## src/rtl/rv_mem_pkg.sv

```systemverilog
// rtl/rv_mem_pkg.sv - shared owner encoding and default widths for the unified memory port
package rv_mem_pkg;

  localparam int ADDR_W_DEF = 32;
  localparam int DATA_W_DEF = 32;

  typedef enum logic [1:0] {
    OWN_NONE = 2'd0,
    OWN_IF   = 2'd1,
    OWN_LS   = 2'd2
  } own_e;

endpackage

```

## src/rtl/arb_starve_cnt.sv

```systemverilog
// rtl/arb_starve_cnt.sv - saturating count of consecutive IF stall cycles
module arb_starve_cnt #(
  parameter int MAX_WAIT = 4
) (
  input  logic i_clk,
  input  logic i_rst,
  input  logic i_if_req,
  input  logic i_if_gnt,
  output logic o_force
);

  localparam int CW = $clog2(MAX_WAIT + 1);
  localparam logic [CW-1:0] CNT_MAX = CW'(MAX_WAIT);

  logic [CW-1:0] cnt;

  always_ff @(posedge i_clk or posedge i_rst) begin
    if (i_rst) begin
      cnt <= '0;
    end else if (!i_if_req || i_if_gnt) begin
      cnt <= '0;
    end else if (cnt != CNT_MAX) begin
      cnt <= cnt + 1'b1;
    end
  end

  assign o_force = (cnt == CNT_MAX);

endmodule

```

## src/rtl/mem_port_arbiter.sv

```systemverilog
// rtl/mem_port_arbiter.sv - IF/LS arbiter for one single-port memory with 1-cycle read return
// Optional IF starvation guard: MEM_ARB_STARVE_GUARD_EN
module mem_port_arbiter
  import rv_mem_pkg::*;
#(
  parameter int ADDR_W   = ADDR_W_DEF,
  parameter int DATA_W   = DATA_W_DEF,
  parameter int MAX_WAIT = 4
) (
  input  logic                i_clk,
  input  logic                i_rst,
  input  logic                i_if_req,
  input  logic [ADDR_W-1:0]   i_if_add,
  output logic                o_if_gnt,
  output logic                o_if_rvalid,
  output logic [DATA_W-1:0]   o_if_rdata,
  input  logic                i_ls_req,
  input  logic                i_ls_we,
  input  logic [ADDR_W-1:0]   i_ls_add,
  input  logic [DATA_W-1:0]   i_ls_wdata,
  input  logic [DATA_W/8-1:0] i_ls_be,
  output logic                o_ls_gnt,
  output logic                o_ls_rvalid,
  output logic [DATA_W-1:0]   o_ls_rdata,
  output logic                o_mem_en,
  output logic                o_mem_we,
  output logic [ADDR_W-1:0]   o_mem_add,
  output logic [DATA_W-1:0]   o_mem_wdata,
  output logic [DATA_W/8-1:0] o_mem_be,
  input  logic [DATA_W-1:0]   i_mem_rdata
);

  own_e resp_own, resp_own_nxt;
  logic if_force;

`ifdef MEM_ARB_STARVE_GUARD_EN
  arb_starve_cnt #(.MAX_WAIT(MAX_WAIT)) u_starve_cnt (
    .i_clk    (i_clk),
    .i_rst    (i_rst),
    .i_if_req (i_if_req),
    .i_if_gnt (o_if_gnt),
    .o_force  (if_force)
  );
`else
  assign if_force = (MAX_WAIT < 0);
`endif

  always_ff @(posedge i_clk or posedge i_rst) begin
    if (i_rst) begin
      resp_own <= OWN_NONE;
    end else begin
      resp_own <= resp_own_nxt;
    end
  end

  // Grants are the only source of memory activity; reset masks both.
  always_comb begin
    o_if_gnt = 1'b0;
    o_ls_gnt = 1'b0;
    if (!i_rst) begin
      if (i_if_req && (if_force || !i_ls_req)) begin
        o_if_gnt = 1'b1;
      end else if (i_ls_req) begin
        o_ls_gnt = 1'b1;
      end
    end
  end

  always_comb begin
    o_mem_en     = 1'b0;
    o_mem_we     = 1'b0;
    o_mem_add    = '0;
    o_mem_wdata  = '0;
    o_mem_be     = '0;
    resp_own_nxt = OWN_NONE;
    if (o_ls_gnt) begin
      o_mem_en     = 1'b1;
      o_mem_we     = i_ls_we;
      o_mem_add    = i_ls_add;
      o_mem_wdata  = i_ls_wdata;
      o_mem_be     = i_ls_be;
      resp_own_nxt = i_ls_we ? OWN_NONE : OWN_LS;
    end else if (o_if_gnt) begin
      o_mem_en     = 1'b1;
      o_mem_add    = i_if_add;
      o_mem_be     = '1;
      resp_own_nxt = OWN_IF;
    end
  end

  // Read data is steered by who owned last cycle's access, not by this cycle's grant.
  assign o_if_rvalid = (resp_own == OWN_IF);
  assign o_ls_rvalid = (resp_own == OWN_LS);
  assign o_if_rdata  = o_if_rvalid ? i_mem_rdata : '0;
  assign o_ls_rdata  = o_ls_rvalid ? i_mem_rdata : '0;

endmodule

```

## config.mk

```make
export PLATFORM = ihp-sg13g2
export DESIGN_NAME = mem_port_arbiter
export DESIGN_NICKNAME = d
export VERILOG_FILES = /design/src/rtl/rv_mem_pkg.sv /design/src/rtl/arb_starve_cnt.sv /design/src/rtl/mem_port_arbiter.sv
export SDC_FILE = /design/constraint.sdc
export NUM_CORES = 1
export LEC_CHECK = 0
export BUFFER_PORTS_ARGS = -buffer_cell sg13g2_buf_2
export CAP_MARGIN = 20
export CORE_ASPECT_RATIO = 1.25
export CORE_MARGIN = 20
export CORE_UTILIZATION = 23
export CTS_CLUSTER_SIZE = 5
export DETAILED_ROUTE_END_ITERATION = 10
export GPL_ROUTABILITY_DRIVEN = 0
export PLACE_DENSITY = 0.77
export SYNTH_ARGS = -nofsm -noshare
export SYNTH_HDL_FRONTEND = slang
export SYNTH_SLANG_ARGS = --single-unit
```

## constraint.sdc

```tcl
create_clock -name i_clk -period 1.4 [get_ports i_clk]
set_input_delay 0.42 -clock i_clk [delete_from_list [all_inputs] [get_ports i_clk]]
set_output_delay 0.42 -clock i_clk [all_outputs]
set_load 0.02 [all_outputs]
```

* Yosys cells after proc, flatten, opt, wreduce, memory -nomap -nowiden *
Index checks and enable logic that the tools add are counted.

word-level totals
  output and inout bits = 138
  bits of input ports = 137
  word-level logic and storage cells = 23
  register bits = 2

cells by class
  eq/ne operators = 2
  multiplexer cells = 18
  reductions and logical operators = 2

operators with widths
  cell                                            number
  two-way mux 32 bit                              5
  two-way mux 1 bit                               9
  two-way mux 4 bit                               2
  two-way mux 2 bit                               2
  == test 2 x 1 -> 1 bit (second input constant)  1
  == test 2 bit (second input constant)           1
  logical AND 1 bit                               1
  logical NOT 1 bit                               1

* Longest topological paths before layout *
Gate-level depths: netlist (run 1).

  depth after elaboration = 6
  mapped depth = 5
  depth with buffers taken out = 2

* Least setup slack after synthesis (run 1) *
Ideal clock, no wire load.

  path kind = input-to-output
  from = input port i_if_req
  to = output port o_mem_add[10]
  arrival time = 888 ps
  stages = 4
  setup slack = 92 ps
  cell sequence = buf_2 buf_2 nand3b_1 a21oi_1

on the way
  word-level cells in the longest chain between the ends = 5
  elaborated cells between the ends (all ways) = 7
  those cells by class = 6 x mux; 1 x reduce/logical

ends and longest elaborated chain
  what                    line                    RTL
  start: declaration      mem_port_arbiter.sv:12  input logic i_if_req,
  logical AND 1 bit (*)   mem_port_arbiter.sv:61  if (i_if_req && (if_force || !i_ls_req)) begin
  two-way mux 1 bit       mem_port_arbiter.sv:61
  two-way mux 1 bit       mem_port_arbiter.sv:60  if (!i_rst) begin
  two-way mux 32 bit      mem_port_arbiter.sv:83  end else if (o_if_gnt) begin
  two-way mux 32 bit (*)  mem_port_arbiter.sv:76  if (o_ls_gnt) begin
  end: declaration        mem_port_arbiter.sv:27  output logic [ADDR_W-1:0] o_mem_add,

Mark *: on every way between the ends. The rest lies on a longest branch, timed or not.

* Final worst setup path (run 1) *
  from = input port i_ls_req
  to = output port o_mem_add[20]

on the way
  word-level cells in the longest chain between the ends = 6
  elaborated cells between the ends (all ways) = 9
  those cells by class = 7 x mux; 2 x reduce/logical

ends and longest elaborated chain
  what                    line                    RTL
  start: declaration      mem_port_arbiter.sv:17  input logic i_ls_req,
  logical NOT 1 bit       mem_port_arbiter.sv:61
  logical AND 1 bit       mem_port_arbiter.sv:61
  two-way mux 1 bit       mem_port_arbiter.sv:61
  two-way mux 1 bit       mem_port_arbiter.sv:60
  two-way mux 32 bit      mem_port_arbiter.sv:83
  two-way mux 32 bit (*)  mem_port_arbiter.sv:76

Marks and branches as above.

==> reports/results.md, run 1 <==
### Synthesis
- **yosys synthesis warning count** 1
- **mapped cell area** 0.00245 mm²
- **synth unique cells** 14
- **count of state elements after synthesis** 2
- **count of mapped cells out of synthesis** 240
- **Synth Net Count** 377
- **share of the yosys chip area belonging to registers** 3.99%
- **syn avg cell area** 10.2 µm²

### Routing
- **total wire length after detailed routing** 15100 µm
- **count of antenna-violating nets left after detailed routing** 0
- **DRC violations left** 0
- **total iterations of the first detailed-routing run** 4
- **vias** 2599
- **DRT iter0 DRCs** 89
- **mean routed wirelength per cell** 27.6 µm
- **Via-to-Cell Ratio** 4.73

### STA
- **Slew Viols, Final** 0
- **Final Cycle Share** 101%
- **unrepaired setup endpoints after global routing** true
- **Hold Fails Final Rpt** 0
- **max_slew headroom** 95.2%
- **Tmin final** 1.41 ns
- **setup violators final** 1
- **setup ws final** -0.0126 ns
- **slew of the pin with the lowest slew margin** 0.121 ns
- **max-fanout violation count** 0
- **Max Clock Freq** 708 MHz
- **worst-case hold slack** 0.390 ns

### Worst setup path
- **category of the most critical setup path** in -> out
- **largest driver fanout on the critical path** 7
- **worst path arrival time** 0.99 ns
- **chain of cells forming the critical path** buf_16 -> buf_16 -> buf_8 -> nand3b_1 -> a21oi_1 -> buf_2
- **Worst setup startpoint** i_ls_req
- **crit start category** input port
- **Most common cell on crit path** buf_16
- **endpoint type of the worst setup path** output pin
- **critical path required time** 0.98 ns
- **library cell contributing the largest single delay on the critical path** buf_2
- **worst stage delay on the critical path** 0.13 ns

### Clock tree
- **Clock Sinks** 2
- **clock-pin slew of the registers on the worst-case setup and hold paths** 0.02 ns
- **clock buffer depth** 2
- **CTS hold repair buffers** 0
- **clock tree from TritonCTS** built
- **root buffer cell** buf_4
- **maximum level of the CTS H-tree** 1
- **Inserted Clock Buffers** 3

### Cells and area
- **diode insertion count for antenna repair** 0
- **Area Growth Syn to Fin** 140%
- **fin cells** 549
- **area of the multi-input gates** 0.00197 mm²
- **final layout net count** 688
- **register with the most flip-flops** resp_own
- **fraction of final layout cells with drive strength greater than 1** 59.0%
- **largest registers ranked by flip-flop count** resp_own x2
- **max FFs per register** 2
- **# fillers** 573
- **Sequential cell area** 98.0 µm²

### Power and ir drop
- **Sw Share** 36.9%
- **leakage power total** 333 nW
- **proportion of power drawn by flip-flops and latches** 9.8%
- **Switching Power** 0.302 mW
- **part of the total power dissipated in the clock network** 12.3%
- **power share of the combinational group** 77.9%
- **total power consumption of the routed design** 0.817 mW
- **Worst IR Drop VDD** 0.930 mV
- **power per cell area** 139 mW/mm²
- **internal power consumption** 0.515 mW

### Global routing
- **first-pass GRT wire length** 20000 µm
- **maximum number of pins on one net before global-route repair** 9
- **vias in the first global route** 2564
- **Tot GR Track Use** 9.04%
- **antenna violations before repair** 0
- **overflow left after global routing** 0

### Worst hold path
- **class of the tightest hold or removal check** in -> reg
- **instance count along the most critical hold path** 2
- **hold_sp** i_ls_we

### Placed design
- **Port-buffer cells** 274
- **number of placed cells counting well taps** 545
- **placement-stage worst setup slack** -0.0554 ns
- **Post-DP HPWL** 13200 µm

### Floorplan
- **DIE WIDTH** 132 µm
- **total die area** 0.0206 mm²
- **effective utilization at floorplan** 24.3%
- **std cell rows** 29
- **# IOs** 275
- **core box area** 0.0101 mm²
- **Vert. Die Dim** 155 µm
- **number of tap cells added at floorplan** 0

### Job
- **number of violations of the max-capacitance limit** 0

### Run status
- **run status** complete, but fails checks
- **violations in the final reports** setup timing

[synth_stat cells]
cell / instances / area, µm²
nand2_1: 36 / 261
buf_8: 11 / 259
buf_4: 1 / 14.5
dfrbpq_1: 2 / 98.0
and2_1: 97 / 880
nor2b_1: 3 / 27.2
nor2_1: 3 / 21.8
buf_1: 8 / 58.1
inv_1: 1 / 5.44
a21oi_1: 36 / 327
nand2b_1: 1 / 9.07
buf_2: 8 / 72.6
nand3b_1: 32 / 406
nor2b_2: 1 / 12.7
[layout by cell type (no fill, tap or decap)]
master / synthesis / routed
buf_2: 8 / 270
and2_1: 97 / 95
nand2_1: 36 / 35
a21oi_1: 36 / 33
buf_8: 11 / 33
nand3b_1: 32 / 32
buf_1: 8 / 20
buf_16: 0 / 8
buf_4: 1 / 6
nor2_1: 3 / 3
nor2b_1: 3 / 3
a21oi_2: 0 / 3
and2_2: 0 / 2
dfrbpq_1: 2 / 2
nand2b_1: 1 / 1
nor2b_2: 1 / 1
nand2_2: 0 / 1
inv_1: 1 / 1
[layer usage]
layer   global-route usage [%]  vias to the layer above  routed length (µm)
Metal3                    16.2                       36                7710
Metal4                       0                        0                 156
Metal5                       0                        -                   0
Metal2                    20.3                     1176                7290
Metal1                       -                     1387                   -
[critical path, delay by kind of cell]
kind,cells,cell delay [ns]
AO/OA/AOI/OAI,1,0.11
AND/OR/NAND/NOR,1,0.11
buffers and inverters,4,0.35
[final timing paths]
kind | end | slack [ns]
max | o_mem_add[20] | -0.01
min | resp_own[1] | 0.39
max in group asynchronous | resp_own[1] | 0.66
min in group asynchronous | resp_own[0] | 0.72
[repair_timing]
action                     CTS  global route
pin swaps                    5            29
gates resized for setup      6            47
setup buffers                0             1
setup endpoints to repair   65            79
[kinds of logic after synthesis]
group	Yosys count	share of synthesized area, %
AND/OR/NAND/NOR	173	66.0
AO/OA/AOI/OAI	36	13.3
buffers and inverters	29	16.7
flip-flops	2	3.99
[stage by stage]
step,util (%),setup TNS [ns],instance area [µm²]
floorplan,-,0,2450
global placement,52.0,-0.344,5250
detailed placement,52.0,-1.15,5250
CTS,53.0,0,5350
global route,58.4,-0.350,5890
finish,58.4,-0.0126,5890
[final cells by class]
cell class                      count  share of cell area (%)
Sequential cell                     2                    1.66
Inverter                            1                  0.0923
Timing Repair Buffer              334                    64.1
Multi-Input combinational cell    209                    33.4
Clock buffer                        3                   0.739
[power by group through the flow]
stage                     registers [mW]  clock network, mW  logic, mW
after floorplan                   0.0808                  0      0.251
after global placement            0.0809                  0      0.540
after detailed placement          0.0810                  0      0.550
after CTS                         0.0804              0.103      0.561
after global routing              0.0805              0.108      0.673
final                             0.0804              0.100      0.637
Note: power is estimated with default switching activity, not from simulation.
==> run 2: changes to the inputs <==
Settings changed: CORE_MARGIN 20 to not set, RECOVER_POWER set to 100.
Clock period 1.4 ns to 1.7 ns, I/O delays scaled along.
==> run 2 against run 1 <==
Compared with the run above:
- sequential power decreased by 18%
- wire length decreased by 9.5%
- worst setup slack gained 0.054 ns
- critical path type unchanged
- via count fell by 2.3%
- highest routed layer unchanged
- flip-flop and latch count unchanged
- clock power is 18% lower
- clock-buffer cell count unchanged
- largest power group unchanged
- combinational power decreased by 35%
- die area shrank 6.9%
- the run now ends clean
- critical endpoint is now o_mem_add[1]
- global-route usage shrank 0.17 points
- power shrank 31%
- non-clock buffer count fell by 12
==> reports/results.md, run 2 (synthesis results as in run 1) <==
### Run status
- **run status** completed

### Floorplan
- **core box area** 0.0104 mm²
- **# IOs** 275
- **std cell rows** 30
- **Vert. Die Dim** 150 µm
- **number of tap cells added at floorplan** 0
- **DIE WIDTH** 127 µm
- **effective utilization at floorplan** 23.6%
- **total die area** 0.0192 mm²

### Clock tree
- **CTS hold repair buffers** 0
- **clock tree from TritonCTS** built
- **maximum level of the CTS H-tree** 1
- **root buffer cell** buf_4
- **clock-pin slew of the registers on the worst-case setup and hold paths** 0.02 ns
- **clock buffer depth** 2
- **Clock Sinks** 2
- **Inserted Clock Buffers** 3

### STA
- **Max Clock Freq** 603 MHz
- **Tmin final** 1.66 ns
- **slew of the pin with the lowest slew margin** 0.267 ns
- **setup ws final** 0.0417 ns
- **Final Cycle Share** 97.5%
- **Hold Fails Final Rpt** 0
- **max_slew headroom** 89.3%
- **Slew Viols, Final** 0
- **setup violators final** 0
- **unrepaired setup endpoints after global routing** true
- **max-fanout violation count** 0

### Routing
- **DRC violations left** 0
- **total wire length after detailed routing** 13700 µm
- **mean routed wirelength per cell** 25.5 µm
- **count of antenna-violating nets left after detailed routing** 0
- **vias** 2540
- **DRT iter0 DRCs** 150
- **Via-to-Cell Ratio** 4.73
- **total iterations of the first detailed-routing run** 4

### Cells and area
- **diode insertion count for antenna repair** 0
- **Area Growth Syn to Fin** 100%
- **final layout net count** 676
- **register with the most flip-flops** resp_own
- **most common cell after layout, fill and taps aside** buf_2
- **commonest cells after routing, fill and taps aside** buf_2, buf_1, and2_1
- **fin cells** 537
- **Final Instance Area** 0.00491 mm²
- **max FFs per register** 2
- **fraction of final layout cells with drive strength greater than 1** 38.0%
- **largest registers ranked by flip-flop count** resp_own x2
- **share of the core filled with cells in the final layout** 47.2%

### Worst setup path
- **worst path arrival time** 1.15 ns
- **endpoint type of the worst setup path** output pin
- **crit start category** input port
- **largest driver fanout on the critical path** 8
- **category of the most critical setup path** in -> out
- **critical path required time** 1.19 ns

### Power and ir drop
- **leakage power total** 369 nW
- **Worst IR Drop VDD** 0.837 mV
- **total power consumption of the routed design** 0.561 mW
- **power per cell area** 114 mW/mm²

### Placed design
- **area after detailed placement** 0.00501 mm²
- **Post-DP HPWL** 12500 µm
- **Port-buffer cells** 274
- **number of placed cells counting well taps** 531
- **placement-stage worst setup slack** 0.0161 ns

### Global routing
- **maximum number of pins on one net before global-route repair** 9
- **first-pass GRT wire length** 18700 µm
- **antenna violations before repair** 0
- **Tot GR Track Use** 8.87%
- **vias in the first global route** 2514
- **overflow left after global routing** 0

### Job
- **number of violations of the max-capacitance limit** 0

### Worst hold path
- **class of the tightest hold or removal check** in -> reg

run 2: cell count changes in the layout (fill, tap and decap cells not counted), sizes merged:
cell,previous run,this run
buf,337,325
run 2: worst paths after layout:
check	start	endpoint	slack, ns	cells after the start
hold / removal	i_ls_we	resp_own[1]	0.48	2
setup / recovery	i_if_req	o_mem_add[1]	0.04	5
min in group asynchronous	i_rst	resp_own[1]	0.86	4
max in group asynchronous	i_rst	resp_own[0]	0.82	4
run 2: stage by stage:
| step | setup TNS [ns] | hold slack [ns] |
|---|---|---|
| global placement | 0 | 0.642 |
| floorplan | 0 | 0.563 |
| CTS | 0 | 0.482 |
| global route | -0.124 | 0.490 |
| detailed placement | 0 | 0.641 |
| finish | 0 | 0.482 |
run 2: what timing repair did:
item	in CTS	in global routing
gates resized for setup	0	7
setup endpoints to repair	0	36
setup buffers	0	3
run 2: critical path, stage by stage:
cell,delay [ns]
buf_2,0.10
buf_1,0.19
nand3b_1,0.12
a21oi_1,0.10
buf_2,0.12
run 2: layout make-up:
class	instances	area, µm²
flip-flops and latches	2	98.0
fillers	735	5490
multi-input cells	209	1950
clock buffers	3	43.5
inverters	1	5.44
repair buffers	322	2820
run 2: where the power goes:
part | total, mW | switching [mW] | internal [mW]
Sequential | 0.0662 | 0.000413 | 0.0658
Clock | 0.0820 | 0.0179 | 0.0638
Combinational | 0.412 | 0.208 | 0.204
Total | 0.561 | 0.227 | 0.334
run 2: layer usage:
| metal | track usage [%] | wire [µm] | up-vias |
|---|---|---|---|
| Metal1 | - | - | 1359 |
| Metal3 | 15.1 | 6750 | 52 |
| Metal4 | 0 | 203 | 0 |
| Metal5 | 0 | 0 | - |
| Metal2 | 21.1 | 6750 | 1129 |
==> run 3: changes to the inputs <==
Settings changed: CTS_BUF_LIST set to sg13g2_buf_16.
==> run 3 against run 2 <==
Compared with the run above:
- first-iteration DRC count is 7.3% lower
- critical endpoint unchanged
- highest routed layer is now Metal5
- power increased by 38%
- utilization is 0.73 points higher
==> reports/results.md, run 3 (synthesis results as in run 1) <==
### Clock tree
- **CTS hold repair buffers** 0
- **clock tree from TritonCTS** built
- **Clock Sinks** 2
- **clock-pin slew of the registers on the worst-case setup and hold paths** 0.02 ns
- **clock buffer depth** 2
- **maximum level of the CTS H-tree** 1
- **root buffer cell** buf_16
- **Inserted Clock Buffers** 3

### Placed design
- **Port-buffer cells** 274
- **Post-DP HPWL** 12500 µm
- **area after detailed placement** 0.00501 mm²
- **placement-stage worst setup slack** 0.0161 ns

### Worst setup path
- **largest driver fanout on the critical path** 8
- **critical path required time** 1.19 ns
- **worst path arrival time** 1.15 ns
- **Most common cell on crit path** buf_2
- **endpoint type of the worst setup path** output pin
- **library cell contributing the largest single delay on the critical path** buf_1
- **category of the most critical setup path** in -> out
- **chain of cells forming the critical path** buf_2 -> buf_1 -> nand3b_1 -> a21oi_1 -> buf_2
- **worst stage delay on the critical path** 0.19 ns
- **crit start category** input port

### Cells and area
- **max FFs per register** 2
- **Area Growth Syn to Fin** 103%
- **share of the core filled with cells in the final layout** 47.9%
- **# fillers** 734
- **Final Instance Area** 0.00498 mm²
- **most common cell after layout, fill and taps aside** buf_2
- **largest registers ranked by flip-flop count** resp_own x2
- **final layout net count** 676
- **fraction of final layout cells with drive strength greater than 1** 36.3%
- **commonest cells after routing, fill and taps aside** buf_2, buf_1, and2_1
- **diode insertion count for antenna repair** 0
- **register with the most flip-flops** resp_own

### Routing
- **Routed Metal3 length** 6750 µm
- **Metal2 wire length** 6740 µm
- **DRT iter0 DRCs** 139
- **total wire length after detailed routing** 13800 µm
- **Metal4 WL** 265 µm
- **vias** 2556
- **DRC violations left** 0
- **Via-to-Cell Ratio** 4.76
- **count of antenna-violating nets left after detailed routing** 0
- **mean routed wirelength per cell** 25.6 µm
- **total iterations of the first detailed-routing run** 4

### Floorplan
- **DIE WIDTH** 127 µm
- **# IOs** 275
- **total die area** 0.0192 mm²
- **core box area** 0.0104 mm²
- **number of tap cells added at floorplan** 0
- **effective utilization at floorplan** 23.6%
- **Vert. Die Dim** 150 µm
- **std cell rows** 30

### Global routing
- **Tot GR Track Use** 8.90%
- **first-pass GRT wire length** 18800 µm
- **vias in the first global route** 2515
- **maximum number of pins on one net before global-route repair** 9
- **antenna violations before repair** 0
- **overflow left after global routing** 0

### STA
- **max_slew headroom** 89.1%
- **slew of the pin with the lowest slew margin** 0.272 ns
- **Tmin final** 1.66 ns
- **setup ws final** 0.0393 ns
- **Final Cycle Share** 97.7%
- **Hold Fails Final Rpt** 0
- **max-fanout violation count** 0
- **setup violators final** 0
- **Post-Route Setup TNS** 0 ns
- **unrepaired setup endpoints after global routing** true
- **Max Clock Freq** 602 MHz
- **Slew Viols, Final** 0

### Power and ir drop
- **leakage power total** 365 nW
- **Worst IR Drop VDD** 0.871 mV
- **power per cell area** 155 mW/mm²

### Job
- **number of violations of the max-capacitance limit** 0

### Worst hold path
- **class of the tightest hold or removal check** in -> reg

### Run status
- **run status** completed

run 3: changes by cell type in the layout (fill, tap and decap cells not counted):
cell,delta
buf_4,-3
buf_2,-9
buf_1,+9
buf_16,+3
run 3: worst paths after layout:
path                           from           end  slack [ns]  cells after the start
max                        i_if_req  o_mem_add[1]        0.04                      5
min                         i_ls_we   resp_own[1]        0.52                      2
max in group asynchronous     i_rst   resp_own[0]        0.79                      4
min in group asynchronous     i_rst   resp_own[1]        0.89                      4
run 3: per-layer routing:
metal | vias to the layer above | global-route usage, % | share of wire [%]
Metal5 | - | 0 | 0.0073
Metal4 | 2 | 0 | 1.9
Metal3 | 57 | 15.0 | 49
Metal2 | 1139 | 21.3 | 49
Metal1 | 1358 | - | -
run 3: what timing repair did:
item | in CTS | in global routing
resized for setup | 0 | 7
setup buffers | 0 | 3
setup endpoints to repair | 0 | 36
run 3: metrics by stage:
stage          total power, mW  hold WS, ns  instances
6_report                 0.774        0.520        537
5_1_grt                  0.813        0.530        537
4_1_cts                  0.793        0.519        534
3_5_place_dp             0.493        0.641        531
3_3_place_gp             0.485        0.642        531
2_1_floorplan            0.273        0.563        240
run 3: report_power, final:
part	total, mW	internal (mW)	switching, mW
Clock	0.296	0.255	0.0407
Sequential	0.0663	0.0659	0.000416
Combinational	0.412	0.203	0.208
Total	0.774	0.524	0.250
run 3: cell type report:
type | count | area [µm²] | area share (%)
clock buffers | 3 | 136 | 2.73
inverters | 1 | 5.44 | 0.109
multi-input cells | 209 | 1950 | 39.0
flip-flops and latches | 2 | 98.0 | 1.97
repair buffers | 322 | 2800 | 56.2
run 3: critical path, delay by kind of cell:
| family | cells | cell delay (ns) |
|---|---|---|
| buffers and inverters | 3 | 0.41 |
| AO/OA/AOI/OAI | 1 | 0.10 |
| AND/OR/NAND/NOR | 1 | 0.12 |
